==> src/rtl/barrel_read_sequencer.sv <==
// Read-side sequencer for the barrel projection buffer: issues source coordinates,
// tracks the fixed buffer read latency and emits an AXI-Stream video frame.
//   state | meaning
//   IDLE  | waiting for start
//   FILL  | frame started, waiting for the buffer to hold enough rows
//   RUN   | issuing coordinates, one per output pixel
//   DRAIN | last coordinate issued, emptying the read pipeline
//   DONE  | one-cycle frame_done pulse
module barrel_read_sequencer #(
  parameter int OUT_WIDTH  = 1080,
  parameter int OUT_HEIGHT = 960,
  parameter int SRC_WIDTH  = 1080,
  parameter int SRC_HEIGHT = 960,
  parameter int LATENCY    = 2
) (
  input  logic        clk,
  input  logic        reset,
  input  logic        start,
  output logic        busy,
  output logic        frame_done,
  input  logic [11:0] S_Coord_X,
  input  logic [11:0] S_Coord_Y,
  input  logic        S_Coord_Valid,
  output logic        S_Coord_Ready,
  output logic [11:0] Math_X,
  output logic [11:0] Math_Y,
  input  logic        Math_Ready,
  output logic        Mem_Out_Ready,
  input  logic [15:0] Mem_Out_Data,
  output logic [15:0] M_AXIS_Data,
  output logic        M_AXIS_Valid,
  input  logic        M_AXIS_Ready,
  output logic        M_AXIS_Last,
  output logic        M_AXIS_User,
  output logic [15:0] Underrun_Count
);

  typedef enum logic [2:0] {IDLE, FILL, RUN, DRAIN, DONE} state_t;

  // Stage 0 lines up with the Math_X/Math_Y register; the remaining LATENCY
  // stages follow the buffer's own read pipeline, so the last stage matches Mem_Out_Data.
  localparam int NS = LATENCY + 1;
  localparam logic [11:0] X_LAST = 12'(OUT_WIDTH - 1);
  localparam logic [11:0] Y_LAST = 12'(OUT_HEIGHT - 1);
  localparam logic [11:0] SX_MAX = 12'(SRC_WIDTH - 1);
  localparam logic [11:0] SY_MAX = 12'(SRC_HEIGHT - 1);

  state_t state, state_nxt;
  logic [11:0] x, y;
  logic [NS-1:0] stg_valid, stg_last, stg_user, stg_oob;
  logic adv, issue, coord_oob, frame_end_px, drain_done;

  assign adv          = M_AXIS_Ready | ~stg_valid[NS-1];
  assign issue        = adv & S_Coord_Valid & Math_Ready & (state == RUN);
  assign coord_oob    = (S_Coord_X > SX_MAX) | (S_Coord_Y > SY_MAX);
  assign frame_end_px = (x == X_LAST) && (y == Y_LAST);
  assign drain_done   = stg_valid[NS-1] & M_AXIS_Ready & ~(|stg_valid[NS-2:0]);

  assign busy          = (state != IDLE);
  assign frame_done    = (state == DONE);
  assign S_Coord_Ready = issue;
  assign Mem_Out_Ready = adv & (issue | (|stg_valid));
  assign M_AXIS_Valid  = stg_valid[NS-1];
  assign M_AXIS_Last   = stg_last[NS-1];
  assign M_AXIS_User   = stg_user[NS-1];
  assign M_AXIS_Data   = stg_oob[NS-1] ? 16'h0000 : Mem_Out_Data;

  always_ff @(posedge clk or negedge reset) begin
    if (!reset) state <= IDLE;
    else        state <= state_nxt;
  end

  always_comb begin
    state_nxt = state;
    case (state)
      IDLE:    if (start) state_nxt = FILL;
      FILL:    if (Math_Ready) state_nxt = RUN;
      RUN:     if (issue && frame_end_px) state_nxt = DRAIN;
      DRAIN:   if (drain_done) state_nxt = DONE;
      DONE:    state_nxt = IDLE;
      default: state_nxt = IDLE;
    endcase
  end

  always_ff @(posedge clk or negedge reset) begin
    if (!reset) begin
      x              <= '0;
      y              <= '0;
      Math_X         <= '0;
      Math_Y         <= '0;
      stg_valid      <= '0;
      stg_last       <= '0;
      stg_user       <= '0;
      stg_oob        <= '0;
      Underrun_Count <= '0;
    end else begin
      if (state == IDLE && start) begin
        x <= '0;
        y <= '0;
      end else if (issue) begin
        if (x == X_LAST) begin
          x <= '0;
          y <= (y == Y_LAST) ? 12'd0 : y + 12'd1;
        end else begin
          x <= x + 12'd1;
        end
      end

      if (issue) begin
        Math_X <= (S_Coord_X > SX_MAX) ? SX_MAX : S_Coord_X;
        Math_Y <= (S_Coord_Y > SY_MAX) ? SY_MAX : S_Coord_Y;
      end

      // Flags freeze with the output under backpressure, keeping them aligned to the buffer.
      if (adv) begin
        stg_valid <= {stg_valid[NS-2:0], issue};
        stg_last  <= {stg_last[NS-2:0],  issue & (x == X_LAST)};
        stg_user  <= {stg_user[NS-2:0],  issue & (x == 12'd0) & (y == 12'd0)};
        stg_oob   <= {stg_oob[NS-2:0],   issue & coord_oob};
      end

      if (state == RUN && !Math_Ready && S_Coord_Valid && Underrun_Count != 16'hFFFF)
        Underrun_Count <= Underrun_Count + 16'd1;
    end
  end

endmodule

==> config.mk <==
export PLATFORM = ihp-sg13g2
export DESIGN_NAME = barrel_read_sequencer
export DESIGN_NICKNAME = d
export VERILOG_FILES = /design/src/rtl/barrel_read_sequencer.sv
export SDC_FILE = /design/constraint.sdc
export NUM_CORES = 1
export LEC_CHECK = 0
export BUFFER_PORTS_ARGS = -buffer_cell sg13g2_buf_4
export CAP_MARGIN = 20
export CORE_ASPECT_RATIO = 1.4
export CORE_MARGIN = 35
export CORE_UTILIZATION = 48
export DETAILED_ROUTE_END_ITERATION = 8
export GPL_ROUTABILITY_DRIVEN = 0
export PLACE_DENSITY_LB_ADDON = 0.1
export SLEW_MARGIN = 40
export SYNTH_ARGS = -nofsm -noshare
export SYNTH_HDL_FRONTEND = slang
export SYNTH_SLANG_ARGS = --single-unit
==> constraint.sdc <==
create_clock -name clk -period 1.3 [get_ports clk]
set_input_delay 0.26 -clock clk [delete_from_list [all_inputs] [get_ports clk]]
set_output_delay 0.26 -clock clk [all_outputs]
set_load 0.02 [all_outputs]
==> summary.md, run 1 <==
| Metric | Value |
|---|---|
| Outcome | `finished with violations` |
| Failing checks | `max-fanout violations, negative setup slack` |
| Pwr Total | `7.40 mW` |
| Tap Count | `0` |
| Compound-Gate Fraction of Synth Area | `just over 8%` |
| Max-fanout violation count | `1` |
| Global-route wire length before repair | `24.1 mm` |
| Kind of end point of the critical path | `output pin` |
| Min Tclk post-route | `~1400 ps` |
| Total negative slack | `-262 ps` |
| Chip width | `170 um` |
| Worst slack at placement | `-25.1 ps` |
| XOR/XNOR Fraction of Synth Area | `5.17%` |
| Wire per inst | `approximately 28 um` |
| Largest family of logic cells by synthesized area | `simple AND/OR/NAND/NOR gates` |
| Synth Cell Area | `~6700 um^2` |
| Number of iterations in the first detailed-routing pass | `4` |
| Initial antenna violation count | `0` |
| Die Span Y | `210 um` |
| Setup ws final | `-114 ps` |
| Worst EP arrival | `about 1200 ps` |
| Max cap viols | `0` |
| Most frequent cell after synthesis | `dfrbpq_1` |
| FP Rows | `36` |
| Ranking of synthesized cells by area | `dfrbpq_1 (55%), nor2_1 (3.7%), o21ai_1 (3.6%)` |
| Setup CP Type | `register to output pin` |
| PD cells | `793 nW/um^2` |
| Final Skew | `7.01 ps` |
| Cell count after synthesis | `approximately 390` |
| I/O pin total | `109` |
| Worst-margin pin slew | `252 ps` |
| Final Max Tran Viols | `0` |
| Starting Density | `49.6%` |
| F_max | `707 MHz` |
| Synth Area per Inst | `approximately 17 um^2` |
| #FFs+latches synth | `76` |
| Commonest cells post-synth | `dfrbpq_1 (76), inv_1 (36), nor2_1 (34), o21ai_1 (27)` |
| Metal4 WL post-DR | `324 um` |
| Leading area contributor after synthesis | `dfrbpq_1` |
| Final Setup Violations | `4` |
| Worst Hold Class | `input pin to register` |
| Routed WL | `approximately 16 mm` |
| RSZ-0062 raised after global routing | `yes` |
| Yosys top cell area share | `55.3%` |
| Root Buffer | `buf_4` |
| CP Max Fanout | `8` |
| Period Utilization, post-route | `109%` |
| Clk buf depth | `2` |
| Inserted Diodes | `0` |
| Vias | `3,306` |
| Hold_buf cts | `0` |
| LEAKAGE | `330 nW` |
| Metal3 routed wirelength | `7.49 mm` |
| Syn-to-layout area delta | `38.5%` |
| Share of cells above drive strength 1 | `28.7%` |
| Die area | `35,700 um^2` |
| Final net count | `623` |
| Total global routing overflow | `0` |
| Normalized max-slew margin | `90.0%` |
| Largest net degree at the start of global routing | `17` |
| Worst hold margin | `84.7 ps` |
| Port Buffers | `105` |
| GR Util All Layers | `slightly above 6%` |
| Synth warn | `1` |
| Clock sinks | `76` |
| Worst skew pair latency | `340 ps` |
| Reg clk slew, reported paths | `30 ps` |
| CTS H-tree depth | `4` |
| Mux contribution to synthesized area | `between 2 and 2.5%` |
| CTS tree | `built` |
| Vias in the first global route | `between 3,000 and 4,000` |
| Worst vdd ir | `~7100 uV` |
| HPWL Detailed | `13.5 mm` |
| CP startpoint kind | `register` |
| Remaining routing DRC violations | `0` |
| CORE AREA | `13,600 um^2` |
| # placed instances | `544` |
| Synth Flop Type | `dfrbpq_1` |
| Finished Layout Cells | `579` |
| Critical path required time | `between 1000 and 1500 ps` |
| Initial DRC Count | `155` |
| Count of final hold-check violations | `0` |
| Wl on Metal2 | `8.59 mm` |
| Unique masters post-synth | `31` |
| DR vias/cell | `5.71` |
| TritonCTS buffer count | `17` |
| Sequential share of the synthesized area | `55.3%` |
| Simple-gate portion of the synthesized area | `23.7%` |
| Routed Antenna Nets | `0` |
[placed cells by master (no fill, tap or decap)]
cell / n
a21o_1: 4
a21o_2: 1
a21oi_1: 16
a21oi_2: 2
a22oi_1: 8
and2_1: 6
and3_1: 4
and4_1: 3
buf_1: 55
buf_2: 16
buf_4: 108
buf_8: 20
dfrbpq_1: 75
dfrbpq_2: 1
inv_1: 39
inv_4: 1
mux2_1: 9
nand2_1: 22
nand2b_1: 6
nand2b_2: 1
nand3_1: 22
nand3b_1: 2
nand4_1: 14
nor2_1: 33
nor2_2: 2
nor2b_1: 21
nor2b_2: 1
nor3_1: 10
nor3_2: 3
nor4_1: 7
nor4_2: 10
o21ai_1: 27
or2_1: 1
or3_1: 1
or4_1: 1
tielo: 3
xnor2_1: 14
xor2_1: 10
[sequential cells by signal, summed over array words and instances (netlist names)]
name / flops
stg_user: 3
Math_Y: 10
stg_oob: 3
state: 3
y: 12
Underrun_Count: 16
x: 12
stg_valid: 3
Math_X: 11
stg_last: 3
[critical path, cell delays in order, from the launching register on]
cell	delay [ps]
dfrbpq_2	190
and2_1	90
nand4_1	120
buf_4	120
buf_1	90
inv_4	50
buf_8	80
buf_8	70
[per-stage QoR]
| step | utilization (%) | area [um^2] |
|---|---|---|
| floorplan | - | 6750 |
| global placement | 63.7 | 8660 |
| detailed placement | 63.7 | 8660 |
| CTS | 67.6 | 9190 |
| global route | 68.6 | 9330 |
| finish | 68.6 | 9330 |
[cell type report]
type / instances / area (um^2)
fillers: 666 / 4260
flip-flops and latches: 76 / 3720
multi-input cells: 261 / 2770
repair buffers: 182 / 2190
clock buffers: 17 / 392
inverters: 36 / 201
clock inverters: 4 / 21.8
tie cells: 3 / 21.8
[report_power, final]
group          switching [mW]  internal [mW]
logic                   0.944          0.889
registers               0.221           3.81
clock network           0.595          0.936
total                    1.76           5.64
[kinds of logic (layout without fill, tap and decap cells)]
group,Yosys count,count (layout)
other,1,3
and+or+nand+nor,170,170
DFF,76,76
buffers and inverters,54,239
muxes,9,9
AOI/OAI and AO/OA,58,58
xor gates and xnor gates,24,24
[metal layers]
layer / track usage [%] / share of wire (%)
Metal2: 14.9 / 52
Metal5: 0 / 0
Metal3: 10.0 / 46
Metal4: 0 / 2.0
[worst paths after layout]
check                                                   start                       endpoint  slack (ps)  cells past startpoint
worst max-delay path                     state[1]$_DFFE_PN0P_                  S_Coord_Ready        -110                      7
worst min-delay path                             S_Coord_Y[1]          Math_Y[1]$_DFFE_PN0P_          80                      3
worst max register to register           state[1]$_DFFE_PN0P_              y[10]$_DFFE_PN0P_         -30                      9
worst min register to register  Underrun_Count[3]$_DFFE_PN0P_  Underrun_Count[3]$_DFFE_PN0P_         290                      1
max in group asynchronous                               reset          Math_Y[3]$_DFFE_PN0P_         740                      3
min in group asynchronous                               reset               x[9]$_DFFE_PN0P_         130                      1
[repair_timing]
| item | CTS | global route |
|---|---|---|
| gates resized for setup | 7 | 17 |
| pin swaps | 11 | 12 |
| setup endpoints to repair | 3 | 40 |
| setup buffers | 11 | 6 |
Power figures use the tool's default switching activity.
==> run 2: changes to the inputs <==
--- a/config.mk
+++ b/config.mk
@@ -12,6 +12,7 @@
 export CORE_UTILIZATION = 48
 export DETAILED_ROUTE_END_ITERATION = 8
 export GPL_ROUTABILITY_DRIVEN = 0
+export GPL_TIMING_DRIVEN = 0
 export PLACE_DENSITY_LB_ADDON = 0.1
 export SLEW_MARGIN = 40
 export SYNTH_ARGS = -nofsm -noshare
==> summary.md, run 2 (synthesis results as in run 1) <==
| Metric | Value |
|---|---|
| Chip width | `between 150 and 200 um` |
| Switch share | `24.1%` |
| Worst hold margin | `about 85 ps` |
| F_max | `601 MHz` |
| Max-fanout violation count | `1` |
| Sw power | `1.85 mW` |
| Number of flip-flops in the largest register | `16` |
| LEAKAGE | `313 nW` |
| CTS H-tree depth | `4` |
| Setup CP Type | `register to output pin` |
| CORE AREA | `13,600 um^2` |
| Syn-to-layout area delta | `47.7%` |
| CP startpoint kind | `register` |
| Worst slack at placement | `-711 ps` |
| # placed instances | `524` |
| Normalized max-slew margin | `about nine tenths` |
| Pwr Total | `7.67 mW` |
| Routed Antenna Nets | `0` |
| Worst EP arrival | `1410 ps` |
| Max cap viols | `0` |
| Initial DRC Count | `approximately 260` |
| Fill cell total of the finished layout | `595` |
| Final Setup Violations | `22` |
| FP Rows | `36` |
| Number of iterations in the first detailed-routing pass | `4` |
| Port Buffers | `105` |
| Hold_buf cts | `0` |
| CP Max Fanout | `3` |
| Commonest non-fill, non-tap cell in the layout | `buf_4` |
| Wire per inst | `between 30 and 40 um` |
| Worst Hold Class | `input pin to register` |
| Reg power frac | `52.7%` |
| Count of final hold-check violations | `0` |
| Starting Density | `49.6%` |
| Reg clk slew, reported paths | `roughly 30 ps` |
| Die area | `around 36,000 um^2` |
| Share of cells above drive strength 1 | `33.2%` |
| PD cells | `771 nW/um^2` |
| Final net count | `641` |
| Worst-margin pin slew | `259 ps` |
| Pint | `5.82 mW` |
| Period Utilization, post-route | `128%` |
| Routed WL | `about 18 mm` |
| Failing checks | `max-fanout violations, negative setup slack` |
| Final Skew | `6.18 ps` |
| Largest net degree at the start of global routing | `17` |
| Min Tclk post-route | `around 1700 ps` |
| Largest registers | `Underrun_Count: 16 flops, x: 12 flops, y: 12 flops` |
| Root Buffer | `buf_4` |
| Tap Count | `0` |
| Inserted Diodes | `0` |
| Kind of end point of the critical path | `output pin` |
| Multi-input logic area | `roughly 2800 um^2` |
| Most flops, register | `Underrun_Count` |
| Global-route wire length before repair | `26.4 mm` |
| Vias in the first global route | `3,522` |
| Clk buf depth | `2` |
| Register area | `3740 um^2` |
| HPWL Detailed | `13.4 mm` |
| DR vias/cell | `approximately 6.0` |
| Clock sinks | `76` |
| Setup ws final | `-365 ps` |
| CTS tree | `built` |
| Final Max Tran Viols | `0` |
| Worst skew pair latency | `~340 ps` |
| Initial antenna violation count | `0` |
| Worst vdd ir | `7520 uV` |
| Critical path required time | `1040 ps` |
| Die Span Y | `roughly 210 um` |
| Finished Layout Cells | `597` |
| Vias | `about 3,600` |
| I/O pin total | `109` |
| TritonCTS buffer count | `17` |
| Commonest cells after routing, fill and taps aside | `buf_4 (110), dfrbpq_1 (67), buf_1 (57), inv_1 (39), nor2_1 (29)` |
| GR Util All Layers | `under 10%` |
| Total negative slack | `-2220 ps` |
| Clk pwr share | `20.1%` |
| Total global routing overflow | `0` |
| Outcome | `finished with violations` |
| Combinational Power Share | `27.1%` |
| Remaining routing DRC violations | `0` |
| RSZ-0062 raised after global routing | `yes` |
run 2: metrics by stage:
stage / util, % / instance area (um^2)
3_3_place_gp: 60.9 / 8280
3_5_place_dp: 62.2 / 8460
6_report: 73.2 / 9950
5_1_grt: 73.2 / 9950
2_1_floorplan: - / 6750
4_1_cts: 71.7 / 9740
run 2: repair_timing:
item,in CTS,in global routing
setup buffers,52,17
setup endpoints to repair,64,68
pin swaps,20,25
resized for setup,73,34
run 2: worst max-delay path, stage by stage, from the launching register on:
cell and delay [ps]:
dfrbpq_2 190, and2_1 100, nand4_1 170, buf_4 130
buf_16 80, buf_16 70, buf_16 70, buf_16 70
o21ai_1 50, buf_4 150
run 2: worst paths after layout:
kind	startpoint	to	slack, ps	cells past startpoint
worst max-delay path	state[1]$_DFFE_PN0P_	Mem_Out_Ready	-370	9
worst min-delay path	S_Coord_Y[5]	Math_Y[5]$_DFFE_PN0P_	90	3
max in group asynchronous	reset	Math_Y[2]$_DFFE_PN0P_	490	4
worst min register to register	stg_oob[1]$_DFFE_PN0P_	stg_oob[1]$_DFFE_PN0P_	290	2
min in group asynchronous	reset	y[6]$_DFFE_PN0P_	420	3
worst max register to register	state[1]$_DFFE_PN0P_	y[10]$_DFFE_PN0P_	-220	11
run 2: layout make-up:
class                      count  share of cell area, %
buffer                        16                   2.75
clock buffer                  17                   3.94
clock inverter                 4                  0.219
inverter                      36                   2.02
multi-input combinational    261                   28.2
sequential                    76                   37.6
tie                            3                  0.219
timing repair buffer         184                   25.1
run 2: routing by layer:
metal	wire [um]	GRT usage [%]
Metal5	0	0
Metal4	748	0
Metal3	8130	10.5
Metal2	9310	17.1
run 2: power by group through the flow:
stage | Sequential, mW | Combinational (mW) | Clock [mW]
after floorplan | 4.23 | 0.592 | 0
after CTS | 4.05 | 2.03 | 1.58
after global routing | 4.08 | 2.24 | 1.67
final | 4.05 | 2.08 | 1.55
after detailed placement | 4.08 | 1.73 | 0
after global placement | 4.06 | 1.67 | 0
